**src/rtl/proc_pkg.sv**
```systemverilog
`default_nettype none
// ============================================================================
//  Module   : proc_pkg
//  Purpose  : Shared types and constants for the single-cycle processor
//             slice and its self-test sequencer.
//  Revision : 1.0  initial release
// ============================================================================
package proc_pkg;

   // Default widths shared by the register file and instruction memory
   localparam int DATA_W = 32;
   localparam int REG_AW = 5;

   // Sequencer phase encoding
   typedef enum logic [2:0] {
      IDLE  = 3'd0,
      LOAD  = 3'd1,
      INIT  = 3'd2,
      RUN   = 3'd3,
      CHECK = 3'd4,
      DONE  = 3'd5
   } seq_state_t;

   // Table selectors presented to the stimulus tables
   localparam logic [1:0] TBL_PROG  = 2'd0;
   localparam logic [1:0] TBL_INIT  = 2'd1;
   localparam logic [1:0] TBL_CHECK = 2'd2;

endpackage
`default_nettype wire

```
**src/rtl/seq_phase_counter.sv**
```systemverilog
`default_nettype none
// ============================================================================
//  Module   : seq_phase_counter
//  Purpose  : Loadable down-counter with terminal-count flag. Stops at zero
//             instead of wrapping.
//  Revision : 1.0  initial release
// ============================================================================
module seq_phase_counter #(
   parameter int WIDTH = 4
) (
   input  logic             i_clk,
   input  logic             i_reset,
   input  logic             i_load,
   input  logic [WIDTH-1:0] i_load_val,
   input  logic             i_en,
   output logic [WIDTH-1:0] o_count,
   output logic             o_tc
);

   logic [WIDTH-1:0] r_count;

   // Load has priority over counting; the count saturates at zero
   always_ff @(posedge i_clk) begin
      if (i_reset) begin
         r_count <= '0;
      end else if (i_load) begin
         r_count <= i_load_val;
      end else if (i_en && (r_count != '0)) begin
         r_count <= r_count - WIDTH'(1);
      end
   end

   assign o_count = r_count;
   assign o_tc    = (r_count == '0);

endmodule
`default_nettype wire

```
**src/rtl/program_check_sequencer.sv**
```systemverilog
`default_nettype none
// ============================================================================
//  Module   : program_check_sequencer
//  Purpose  : Self-test sequencer: loads a program, preloads registers, runs
//             the core for a fixed budget, then compares registers and
//             reports pass/fail with the first mismatch.
//  Revision : 1.0  initial release
// ============================================================================
module program_check_sequencer
   import proc_pkg::*;
#(
   parameter int DATA_W      = proc_pkg::DATA_W,
   parameter int IMEM_AW     = 8,
   parameter int REG_AW      = proc_pkg::REG_AW,
   parameter int MAX_ENTRIES = 16,
   parameter int RUN_CYCLES  = 12,
   parameter int LEN_W       = $clog2(MAX_ENTRIES + 1)
) (
   input  logic               i_clk,
   input  logic               i_reset,
   input  logic               i_start,
   input  logic [LEN_W-1:0]   i_prog_len,
   input  logic [LEN_W-1:0]   i_init_len,
   input  logic [LEN_W-1:0]   i_chk_len,
   output logic [1:0]         o_tbl_sel,
   output logic [LEN_W-2:0]   o_tbl_idx,
   input  logic [REG_AW-1:0]  i_tbl_reg,
   input  logic [DATA_W-1:0]  i_tbl_data,
   output logic               o_imem_we,
   output logic [IMEM_AW-1:0] o_imem_addr,
   output logic [DATA_W-1:0]  o_imem_wdata,
   output logic               o_dbg_we,
   output logic [REG_AW-1:0]  o_dbg_addr,
   output logic [DATA_W-1:0]  o_dbg_wdata,
   input  logic [DATA_W-1:0]  i_dbg_rdata,
   output logic               o_cpu_reset,
   output logic               o_cpu_stall,
   output logic               o_busy,
   output logic               o_done,
   output logic               o_pass,
   output logic [LEN_W-2:0]   o_fail_idx,
   output logic [DATA_W-1:0]  o_fail_value
);

   localparam int c_idx_w = LEN_W - 1;
   localparam int c_run_w = (RUN_CYCLES > 1) ? $clog2(RUN_CYCLES) : 1;
   localparam int c_cnt_w = (c_idx_w > c_run_w) ? c_idx_w : c_run_w;

   seq_state_t          r_state;
   seq_state_t          w_next;
   logic [LEN_W-1:0]    r_prog_len, r_init_len, r_chk_len;
   logic [LEN_W-1:0]    w_sat_p, w_sat_i, w_sat_c;
   logic [c_cnt_w-1:0]  r_len_m1;
   logic [c_cnt_w-1:0]  w_ld_m1;
   logic [c_cnt_w-1:0]  w_cnt;
   logic [c_idx_w-1:0]  w_idx;
   logic                w_tc, w_cnt_ld, w_cnt_en, w_start, w_mismatch;
   logic                r_pass;
   logic [c_idx_w-1:0]  r_fail_idx;
   logic [DATA_W-1:0]   r_fail_value;

   assign w_sat_p = (i_prog_len > LEN_W'(MAX_ENTRIES)) ? LEN_W'(MAX_ENTRIES) : i_prog_len;
   assign w_sat_i = (i_init_len > LEN_W'(MAX_ENTRIES)) ? LEN_W'(MAX_ENTRIES) : i_init_len;
   assign w_sat_c = (i_chk_len  > LEN_W'(MAX_ENTRIES)) ? LEN_W'(MAX_ENTRIES) : i_chk_len;

   assign w_start    = i_start && ((r_state == IDLE) || (r_state == DONE));
   assign w_mismatch = (r_state == CHECK) && (i_dbg_rdata != i_tbl_data);

   // One counter serves entry indexing and the run budget: the phases never
   // overlap, and it is reloaded on every phase change.
   assign w_cnt_ld = (w_next != r_state);
   assign w_cnt_en = (r_state == LOAD) || (r_state == INIT) ||
                     (r_state == RUN)  || (r_state == CHECK);
   assign w_idx    = c_idx_w'(r_len_m1 - w_cnt);

   seq_phase_counter #(
      .WIDTH (c_cnt_w)
   ) u_phase_cnt (
      .i_clk      (i_clk),
      .i_reset    (i_reset),
      .i_load     (w_cnt_ld),
      .i_load_val (w_ld_m1),
      .i_en       (w_cnt_en),
      .o_count    (w_cnt),
      .o_tc       (w_tc)
   );

   // Reload value (length minus one) for the phase being entered
   always_comb begin
      w_ld_m1 = '0;
      case (w_next)
         LOAD:    w_ld_m1 = c_cnt_w'(w_sat_p) - c_cnt_w'(1);
         INIT:    w_ld_m1 = c_cnt_w'(w_start ? w_sat_i : r_init_len) - c_cnt_w'(1);
         RUN:     w_ld_m1 = c_cnt_w'(RUN_CYCLES - 1);
         CHECK:   w_ld_m1 = c_cnt_w'(r_chk_len) - c_cnt_w'(1);
         default: w_ld_m1 = '0;
      endcase
   end

   // State register
   always_ff @(posedge i_clk) begin
      if (i_reset) begin
         r_state <= IDLE;
      end else begin
         r_state <= w_next;
      end
   end

   // Next-state logic; empty phases are skipped without spending a cycle
   always_comb begin
      w_next = r_state;
      case (r_state)
         IDLE, DONE: begin
            if (i_start) begin
               if (w_sat_p != '0)      w_next = LOAD;
               else if (w_sat_i != '0) w_next = INIT;
               else                    w_next = RUN;
            end
         end
         LOAD:    if (w_tc) w_next = (r_init_len != '0) ? INIT : RUN;
         INIT:    if (w_tc) w_next = RUN;
         RUN:     if (w_tc) w_next = (r_chk_len != '0) ? CHECK : DONE;
         CHECK:   if (w_mismatch || w_tc) w_next = DONE;
         default: w_next = IDLE;
      endcase
   end

   // Latched lengths, index base and result capture
   always_ff @(posedge i_clk) begin
      if (i_reset) begin
         r_prog_len   <= '0;
         r_init_len   <= '0;
         r_chk_len    <= '0;
         r_len_m1     <= '0;
         r_pass       <= 1'b0;
         r_fail_idx   <= '0;
         r_fail_value <= '0;
      end else begin
         if (w_cnt_ld) begin
            r_len_m1 <= w_ld_m1;
         end
         if (w_start) begin
            r_prog_len   <= w_sat_p;
            r_init_len   <= w_sat_i;
            r_chk_len    <= w_sat_c;
            r_pass       <= 1'b0;
            r_fail_idx   <= '0;
            r_fail_value <= '0;
         end else if (r_state == CHECK) begin
            if (w_mismatch) begin
               r_fail_idx   <= w_idx;
               r_fail_value <= i_dbg_rdata;
            end else if (w_tc) begin
               r_pass <= 1'b1;
            end
         end else if ((r_state == RUN) && w_tc && (r_chk_len == '0)) begin
            r_pass <= 1'b1;
         end
      end
   end

   // Phase-decoded outputs; write enables are masked while reset is high
   always_comb begin
      o_tbl_sel    = TBL_PROG;
      o_tbl_idx    = '0;
      o_imem_we    = 1'b0;
      o_imem_addr  = '0;
      o_imem_wdata = '0;
      o_dbg_we     = 1'b0;
      o_dbg_addr   = '0;
      o_dbg_wdata  = '0;
      o_cpu_reset  = 1'b1;
      o_cpu_stall  = 1'b0;
      o_busy       = 1'b0;
      o_done       = 1'b0;
      case (r_state)
         LOAD: begin
            o_busy       = 1'b1;
            o_tbl_sel    = TBL_PROG;
            o_tbl_idx    = w_idx;
            o_imem_we    = !i_reset;
            o_imem_addr  = IMEM_AW'(w_idx);
            o_imem_wdata = i_tbl_data;
         end
         INIT: begin
            o_busy      = 1'b1;
            o_tbl_sel   = TBL_INIT;
            o_tbl_idx   = w_idx;
            o_dbg_we    = !i_reset;
            o_dbg_addr  = i_tbl_reg;
            o_dbg_wdata = i_tbl_data;
         end
         RUN: begin
            o_busy      = 1'b1;
            o_cpu_reset = 1'b0;
         end
         CHECK: begin
            o_busy      = 1'b1;
            o_tbl_sel   = TBL_CHECK;
            o_tbl_idx   = w_idx;
            o_dbg_addr  = i_tbl_reg;
            o_cpu_reset = 1'b0;
            o_cpu_stall = 1'b1;
         end
         DONE: begin
            o_done      = 1'b1;
            o_cpu_stall = 1'b1;
         end
         default: ;
      endcase
   end

   assign o_pass       = r_pass;
   assign o_fail_idx   = r_fail_idx;
   assign o_fail_value = r_fail_value;

endmodule
`default_nettype wire

```
**config.mk**
```make
export PLATFORM = asap7
export DESIGN_NAME = program_check_sequencer
export DESIGN_NICKNAME = d
export VERILOG_FILES = /design/src/rtl/proc_pkg.sv /design/src/rtl/seq_phase_counter.sv /design/src/rtl/program_check_sequencer.sv
export SDC_FILE = /design/constraint.sdc
export NUM_CORES = 1
export LEC_CHECK = 0
export BUFFER_PORTS_ARGS = -buffer_cell BUFx2_ASAP7_75t_R
export CELL_PAD_IN_SITES_DETAIL_PLACEMENT = 0
export CELL_PAD_IN_SITES_GLOBAL_PLACEMENT = 1
export CORE_UTILIZATION = 36
export CORNER = BC
export DETAILED_ROUTE_END_ITERATION = 7
export GPL_ROUTABILITY_DRIVEN = 0
export HOLD_SLACK_MARGIN = 15.0
export PLACE_DENSITY_LB_ADDON = 0.1
export SLEW_MARGIN = 25
export SYNTH_ARGS = -nofsm -noshare
export SYNTH_HDL_FRONTEND = slang
export SYNTH_SLANG_ARGS = --single-unit
```
**constraint.sdc**
```tcl
# times in ps, capacitances in fF
create_clock -name i_clk -period 430 [get_ports i_clk]
set_input_delay 86 -clock i_clk [delete_from_list [all_inputs] [get_ports i_clk]]
set_output_delay 86 -clock i_clk [all_outputs]
set_load 5 [all_outputs]
```
Word level (Yosys, flattened, before mapping)
Cells that the tools add are included.

Register bits: 58. Output and inout bits: 126. Logic and storage cells: 93. Bits of input ports: 87.

Mux-type cells: 33. Equal/unequal tests: 13. Magnitude comparators: 3. Add/sub/neg operators: 5. Reductions and logical operators: 30.

Operators with widths (count): 32-bit two-way mux (2); 32-bit != test (1); 4-bit two-way mux (5); 5-bit two-way mux (4); 5-bit nonzero test (4); 4-bit one-hot mux with 4 select lines (1); 4-bit by 1-bit subtractor with 4-bit output (second input constant) (4); 5-bit greater-than comparator (second input constant) (3); 3-bit two-way mux (5); 3-bit one-hot mux with 5 select lines (1); 1-bit two-way mux (13); 3-bit by 2-bit equality test with 1-bit output (second input constant) (4); 2-bit OR reduction (5); 3-bit equality test (second input constant) (3); 3-bit by 1-bit equality test with 1-bit output (second input constant) (2); 1-bit logical AND (5); 5-bit logical NOT (1); 1-bit logical OR (5); 4-bit logical NOT (1); 2-bit != test (second input constant) (2); 2-bit one-hot mux with 2 select lines (1); 2-bit nonzero test (2); 4-bit nonzero test (1); 4-bit OR reduction (1); other kinds (8) (8).

Logic depth before layout (Yosys ltp)
Gate-level depths: netlist of run 1.

Depth after elaboration: 10. Mapped depth: 13. Depth with buffers taken out: 10.

Hierarchy
From an unflattened synthesis of run 1, not the netlist that was laid out.

Cell total of the unflattened synthesis: 497. Area, all modules: 58.612 µm².

Modules (own cells, without submodules): program_check_sequencer (cells each 468, times used 1, area each 55.098 µm², seq. area each 15.746 µm²); seq_phase_counter (cells each 29, times used 1, area each 3.514 µm², seq. area each 1.166 µm²).

Worst setup path after synthesis of run 1
OpenSTA, ideal clock, no wires.

Path type: input to register. From: input port i_tbl_data[13]. To: register u_phase_cnt.r_count[3] (netlist: u_phase_cnt.o_count[3]). Arrival time: 321.6 ps. Data required time: 414.9 ps. Stages: 11. Setup slack: 93.4 ps. Library setup time: 15.1 ps. Buffers on the path: 1. Cells stage by stage: XOR2x2 -> OR4x1 -> OR5x1 -> OR4x1 -> BUFx2 -> AOI221x1 -> AO31x2 -> OR4x1 -> AND4x1 -> OA21x2 -> OA21x2.

Cells in the longest elaborated chain, start to end: 8. Elaborated cells on any way between the ends: 13. Classes of those cells: 6 x eq/ne; 4 x mux; 3 x reduce/logical.

Ends and longest elaborated chain: start, declared (RTL line program_check_sequencer.sv:28) `input logic [DATA_W-1:0] i_tbl_data,`; 32-bit != test * (RTL line program_check_sequencer.sv:67) `assign w_mismatch = (r_state == CHECK) && (i_dbg_rdata != i_tbl_data);`; 1-bit logical AND * (RTL line program_check_sequencer.sv:67); 1-bit logical OR * (RTL line program_check_sequencer.sv:123) `CHECK: if (w_mismatch || w_tc) w_next = DONE;`; 3-bit two-way mux * (RTL line program_check_sequencer.sv:123); 3-bit one-hot mux with 5 select lines * (RTL line program_check_sequencer.sv:112) `case (r_state)`; 3-bit equality test, or another cell as far along (RTL line program_check_sequencer.sv:91) `case (w_next)`; 4-bit one-hot mux with 4 select lines (RTL line program_check_sequencer.sv:91); 4-bit two-way mux (RTL line seq_phase_counter.sv:26) `end else if (i_load) begin`; end signal, assigned (RTL line seq_phase_counter.sv:27) `r_count <= i_load_val;`; end signal, assigned (RTL line seq_phase_counter.sv:29) `r_count <= r_count - WIDTH'(1);`; end, declared (RTL line seq_phase_counter.sv:20) `logic [WIDTH-1:0] r_count;`.

Every way passes the cells marked *; elsewhere a longest branch is shown, timed or not. A chain may end at the register's enable or synchronous reset.

Worst setup path in the final report of run 1
From: register r_state[0]. To: output port o_dbg_wdata[2].

Cells in the longest elaborated chain, start to end: 2.

Ends and longest elaborated chain: start, declared (RTL line program_check_sequencer.sv:49) `seq_state_t r_state;`; start signal, assigned (RTL line program_check_sequencer.sv:105) `r_state <= w_next;`; 3-bit by 2-bit equality test with 1-bit output (RTL line program_check_sequencer.sv:176) `case (r_state)`; 32-bit two-way mux (RTL line program_check_sequencer.sv:176); end, declared (RTL line program_check_sequencer.sv:34) `output logic [DATA_W-1:0] o_dbg_wdata,`.

No other way between the ends.

==> results of run 1 <==
cells by family after synthesis:
kind of cell / share of synthesized area, %
xor+xnor: 10.0
fa+ha+maj: 0.673
simple gates: 25.3
buf+inv: 9.44
compound gates: 26.6
other cells: 0.0721
flops: 27.9
worst paths after layout:
kind | from | to | slack [ps]
max reg2reg | r_state[1] | u_phase_cnt.o_count[3] | 86
min reg2reg | o_pass | o_pass | 47
max | r_state[0] | o_dbg_wdata[2] | 63
min | o_pass | o_pass | 47
where the power goes:
| part | internal, mW | total, mW | switching [mW] |
|---|---|---|---|
| Combinational | 0.432 | 0.955 | 0.523 |
| Sequential | 0.254 | 0.286 | 0.0318 |
| Clock | 0.0960 | 0.172 | 0.0763 |
| Total | 0.782 | 1.41 | 0.631 |
metal layers:
layer	vias to the layer above	wire length (um)	share of wire, %	track usage (%)
M1	2094	-	-	-
M6	0	0	0	0
M3	331	757	44	16.9
M4	123	146	8.5	3.11
M7	-	0	0	0
M2	2724	689	40	20.4
M5	0	116	6.8	4.53
cells in the final DEF, fill, tap and decap left out, drive strengths merged, types with 9 or more instances in the layout:
cell type  count
OR4            9
AO21          48
OR3           11
NOR2          24
INV           62
XOR2          34
NAND2         12
OA211         39
OA21          25
AND2          89
BUF          230
DFFHQN        58
registers in the layout, indices dropped and copies added, names as in the netlist:
name and count:
o_fail_value 32, r_chk_len 5, r_init_len 5, o_fail_idx 4, r_len_m1 4, u_phase_cnt.o_count 4
r_state 3, o_pass 1
worst max-delay path, cell delays in order, from the launching register on:
cell      delay, ps
DFFHQNx1         62
NAND2x1          28
NOR2x1           61
AND2x2           39
BUFx2            20
stage by stage:
stage | util, % | setup slack [ps]
floorplan | - | 93.4
detailed placement | 46.6 | 57.8
global placement | 46.6 | 61.5
global route | 47.7 | 51.9
finish | 47.7 | 63.2
CTS | 47.7 | 69.2
cell type report:
cell class	instances	area (sq um)	share of cell area, %
inverters	62	2.74	3.51
well taps	94	2.74	3.51
flip-flops and latches	58	16.9	21.7
repair buffers	214	15.7	20.1
tie cells	4	0.175	0.224
clock buffers	16	1.81	2.32
multi-input cells	351	38.0	48.7
==> results.json, run 1 <==
{
  "status": "completed",
  "dr_total_vias": 5272,
  "crit_path_end_kind": "output port",
  "std_cell_rows": 47,
  "tns_ps": 0,
  "drt_iter0_markers": 67,
  "fin_cells": 799,
  "postSynthCellCount": 508,
  "fin_crit_ps": 367,
  "crit_arrival_ps": 281,
  "cts_hold_buffers": 0,
  "power_mw": 1.41,
  "cts_buffers": 9,
  "synth_top_area_share_pct": 27.9,
  "placedInstanceArea_sq_um": 76.2,
  "grt_max_degree": 39,
  "max_cap_viol_count": 0,
  "path_class": "reg -> out",
  "vdd.ir_drop.worst_uv": 4860,
  "cts_setup_buffers": 0,
  "fillers": 917,
  "grt_setup_unrepaired": "false",
  "grt_util_all_layers_pct": 9.13,
  "port_buffers": 208,
  "num_io_pins": 213,
  "yosysMostFrequentCell": "AND2x2",
  "yosysSeqAreaShare_pct": 27.9,
  "crit_required_ps": 344,
  "worstSkewPairLatency_ps": 46,
  "initial_utilization_pct": 37.0,
  "ys_ff_latch": 58,
  "yosys.area.top_type": "DFFHQNx1",
  "reg2regPathDepth": 10,
  "die_h_um": 15.0,
  "yosysWarnings": 1,
  "core_area_sq_um": 164,
  "fin_area_sq_um": 78.0,
  "syn_to_final_growth_pct": 28.6,
  "slew_headroom_pct": 42.9,
  "nets": 789,
  "placed_cells": 783,
  "cts_sinks": 58,
  "tightest_slew_ps": 183,
  "cts.htree.levels": 3,
  "cts_root_buffer": "BUFx4",
  "vias_per_cell": 6.60,
  "grt_pass1_wl_mm": 2.60,
  "min_path_type": "reg -> reg",
  "synth_cell_types": 44,
  "async_flop_share_pct": 0,
  "cts-resized-gates": 0,
  "synth.top_cells.by_count": "AND2x2, INVx1, DFFHQNx1",
  "crit_fanout": 34,
  "ant_nets": 0,
  "clock_path_buffers": 2,
  "dieArea_sq_um": 224,
  "finalHoldViolCount": 0,
  "drc": 0,
  "timing.clock.skew_ps": 2.56,
  "dieWidth_um": 15.0,
  "hold_ws_ps": 47.3,
  "drv_slew": 0,
  "power.density_mw_per_mm2": 18100,
  "drive_gt1_share_pct": 63.1,
  "synth_area_sq_um": 60.7,
  "cp-start-kind": "flip-flop",
  "drt_first_pass_iters": 4,
  "max_freq_mhz": 2730,
  "fin_crit_sh_pct": 85.3,
  "grt_overflow": 0,
  "path_clk_slew_ps": 15,
  "synth.avg_cell_area_sq_um": 0.119,
  "ys_top_cells_by_area": "DFFHQNx1, AND2x2, XOR2x2",
  "synthFlopType": "DFFHQNx1",
  "dp_hpwl_mm": 1.34,
  "cts_tree": "done",
  "p_leak_nw": 55.8,
  "setup_violations": 0,
  "worst_hold_path.num_cells": 2,
  "wl_mm": 1.71,
  "wl_per_cell_um": 2.14,
  "grt_pass1_vias": 4997,
  "antennaDiodeCount": 0
}
Power figures use the tool's default switching activity.
==> run 2: changes to the inputs <==
PLACE_DENSITY = 0.88   (was default)
PLACE_DENSITY_LB_ADDON = default   (was 0.1)
==> results.json, run 2 (synthesized netlist as in run 1, its figures left out) <==
{
  "max_freq_mhz": 2770,
  "rrSetupSlack_ps": 82,
  "clock_path_buffers": 2,
  "cts_setup_buffers": 0,
  "slew_headroom_pct": 71.4,
  "power.density_mw_per_mm2": 18100,
  "switching_share_pct": 44.8,
  "dp_slack_ps": 51.9,
  "multi_input_area_sq_um": 38.0,
  "final_core_utilization_pct": 47.7,
  "reg2regPathDepth": 11,
  "status": "completed",
  "initial_utilization_pct": 37.0,
  "drt-m2-wl_um": 655,
  "vdd.ir_drop.worst_uv": 4160,
  "wl_mm": 1.69,
  "antennaDiodeCount": 0,
  "ant_nets": 0,
  "intPower_mw": 0.780,
  "cts_buffers": 9,
  "wl_m3_um": 766,
  "clkPwrFrac_pct": 12.1,
  "fin_cells": 800,
  "drt_first_pass_iters": 4,
  "die_h_um": 15.0,
  "crit_path_end_kind": "output port",
  "netSwitchingPower_mw": 0.634,
  "nets": 790,
  "power_mw": 1.41,
  "core_area_sq_um": 164,
  "placed_cells": 784,
  "worstSkewPairLatency_ps": 45,
  "drive_gt1_share_pct": 63.2,
  "grt_pass1_vias": 5086,
  "highest_layer": "M5",
  "setup_ws_ps": 69.2,
  "max_cap_viol_count": 0,
  "vias_per_cell": 6.68,
  "regArea_sq_um": 16.9,
  "dieWidth_um": 15.0,
  "grt_max_degree": 39,
  "r2r-end": "u_phase_cnt.o_count[3]",
  "dr_total_vias": 5347,
  "worst_hold_path.num_cells": 2,
  "cts.htree.levels": 3,
  "hold_end": "o_pass",
  "crit_fanout": 25,
  "fin_crit_sh_pct": 83.9,
  "dieArea_sq_um": 224,
  "drv_slew": 0,
  "cp-start-kind": "flip-flop",
  "std_cell_rows": 47,
  "grt_overflow": 0,
  "fin_crit_ps": 361,
  "drc": 0,
  "seqPwrFrac_pct": 20.3,
  "wl_per_cell_um": 2.11,
  "m4WireLength_um": 173,
  "min-delay-start": "o_pass",
  "rr_startpoint": "r_state[1]",
  "crit_required_ps": 344,
  "path_clk_slew_ps": 15,
  "setup_violations": 0,
  "cts-resized-gates": 0,
  "cts_tree": "done",
  "path_class": "reg -> out",
  "syn_to_final_growth_pct": 28.8,
  "layout_common_cells": "BUFx2, AND2x2, INVx1, DFFHQNx1, AO21x1",
  "grt_setup_unrepaired": "false",
  "finalHoldViolCount": 0,
  "num_io_pins": 213,
  "crit_arrival_ps": 275,
  "largest_register_ffs": 32,
  "grt_pass1_wl_mm": 2.59,
  "cts_sinks": 58,
  "dp_hpwl_mm": 1.36,
  "drt_iter0_markers": 115,
  "tns_ps": 0,
  "timing.clock.skew_ps": 2.14,
  "cts_root_buffer": "BUFx4",
  "min_path_type": "reg -> reg",
  "port_buffers": 208,
  "power_frac_comb_pct": 67.6,
  "cts_hold_buffers": 0,
  "fillers": 892,
  "p_leak_nw": 55.9,
  "tightest_slew_ps": 91.7,
  "final_common_cell": "BUFx2",
  "grt_util_all_layers_pct": 8.94
}
## run 2: layer usage
metal	vias to the layer above	GRT usage, %
M1	2096	-
M2	2759	20.0
M3	387	17.1
M4	105	2.85
M5	0	3.78
M6	0	0
M7	-	0
## run 2: worst max path at each step
| stage | end | slack (ps) | startpoint | cells past startpoint |
|---|---|---|---|---|
| 2_1_floorplan | u_phase_cnt.o_count[3] | 93 | i_tbl_data[13] | 11 |
| 3_3_place_gp | u_phase_cnt.o_count[3] | 57 | i_tbl_data[29] | 12 |
| 3_5_place_dp | u_phase_cnt.o_count[3] | 52 | i_tbl_data[29] | 12 |
| 4_1_cts | o_imem_wdata[27] | 72 | r_state[0] | 5 |
| 5_1_grt | o_imem_wdata[3] | 57 | r_state[0] | 5 |
| 6_report | o_imem_wdata[3] | 69 | r_state[0] | 5 |
## run 2: power groups by stage
stage	combinational (mW)	sequential (mW)	clock, mW
2_1_floorplan	0.829	0.281	0
3_3_place_gp	0.949	0.293	0
3_5_place_dp	0.956	0.294	0
4_1_cts	0.959	0.286	0.173
5_1_grt	0.991	0.288	0.180
6_report	0.956	0.287	0.171
## run 2: critical path, cell delays in order, from the launching register on
cell and delay [ps]:
DFFHQNx1 63, INVx1 25, AND3x1 52, BUFx3 37, AND2x2 22, BUFx2 19
## run 2: through the flow
stage,instance area (sq um),hold WS [ps]
6_report,78.1,47.0
5_1_grt,78.1,48.5
4_1_cts,78.1,47.2
3_5_place_dp,76.3,46.5
3_3_place_gp,76.3,46.5
2_1_floorplan,60.8,47.5
## run 2: cell type report
cell class	count	area share, %
multi-input combinational	351	48.6
sequential	58	21.6
timing repair buffer	215	20.2
inverter	62	3.51
tap	94	3.51
clock buffer	16	2.31
tie	4	0.224
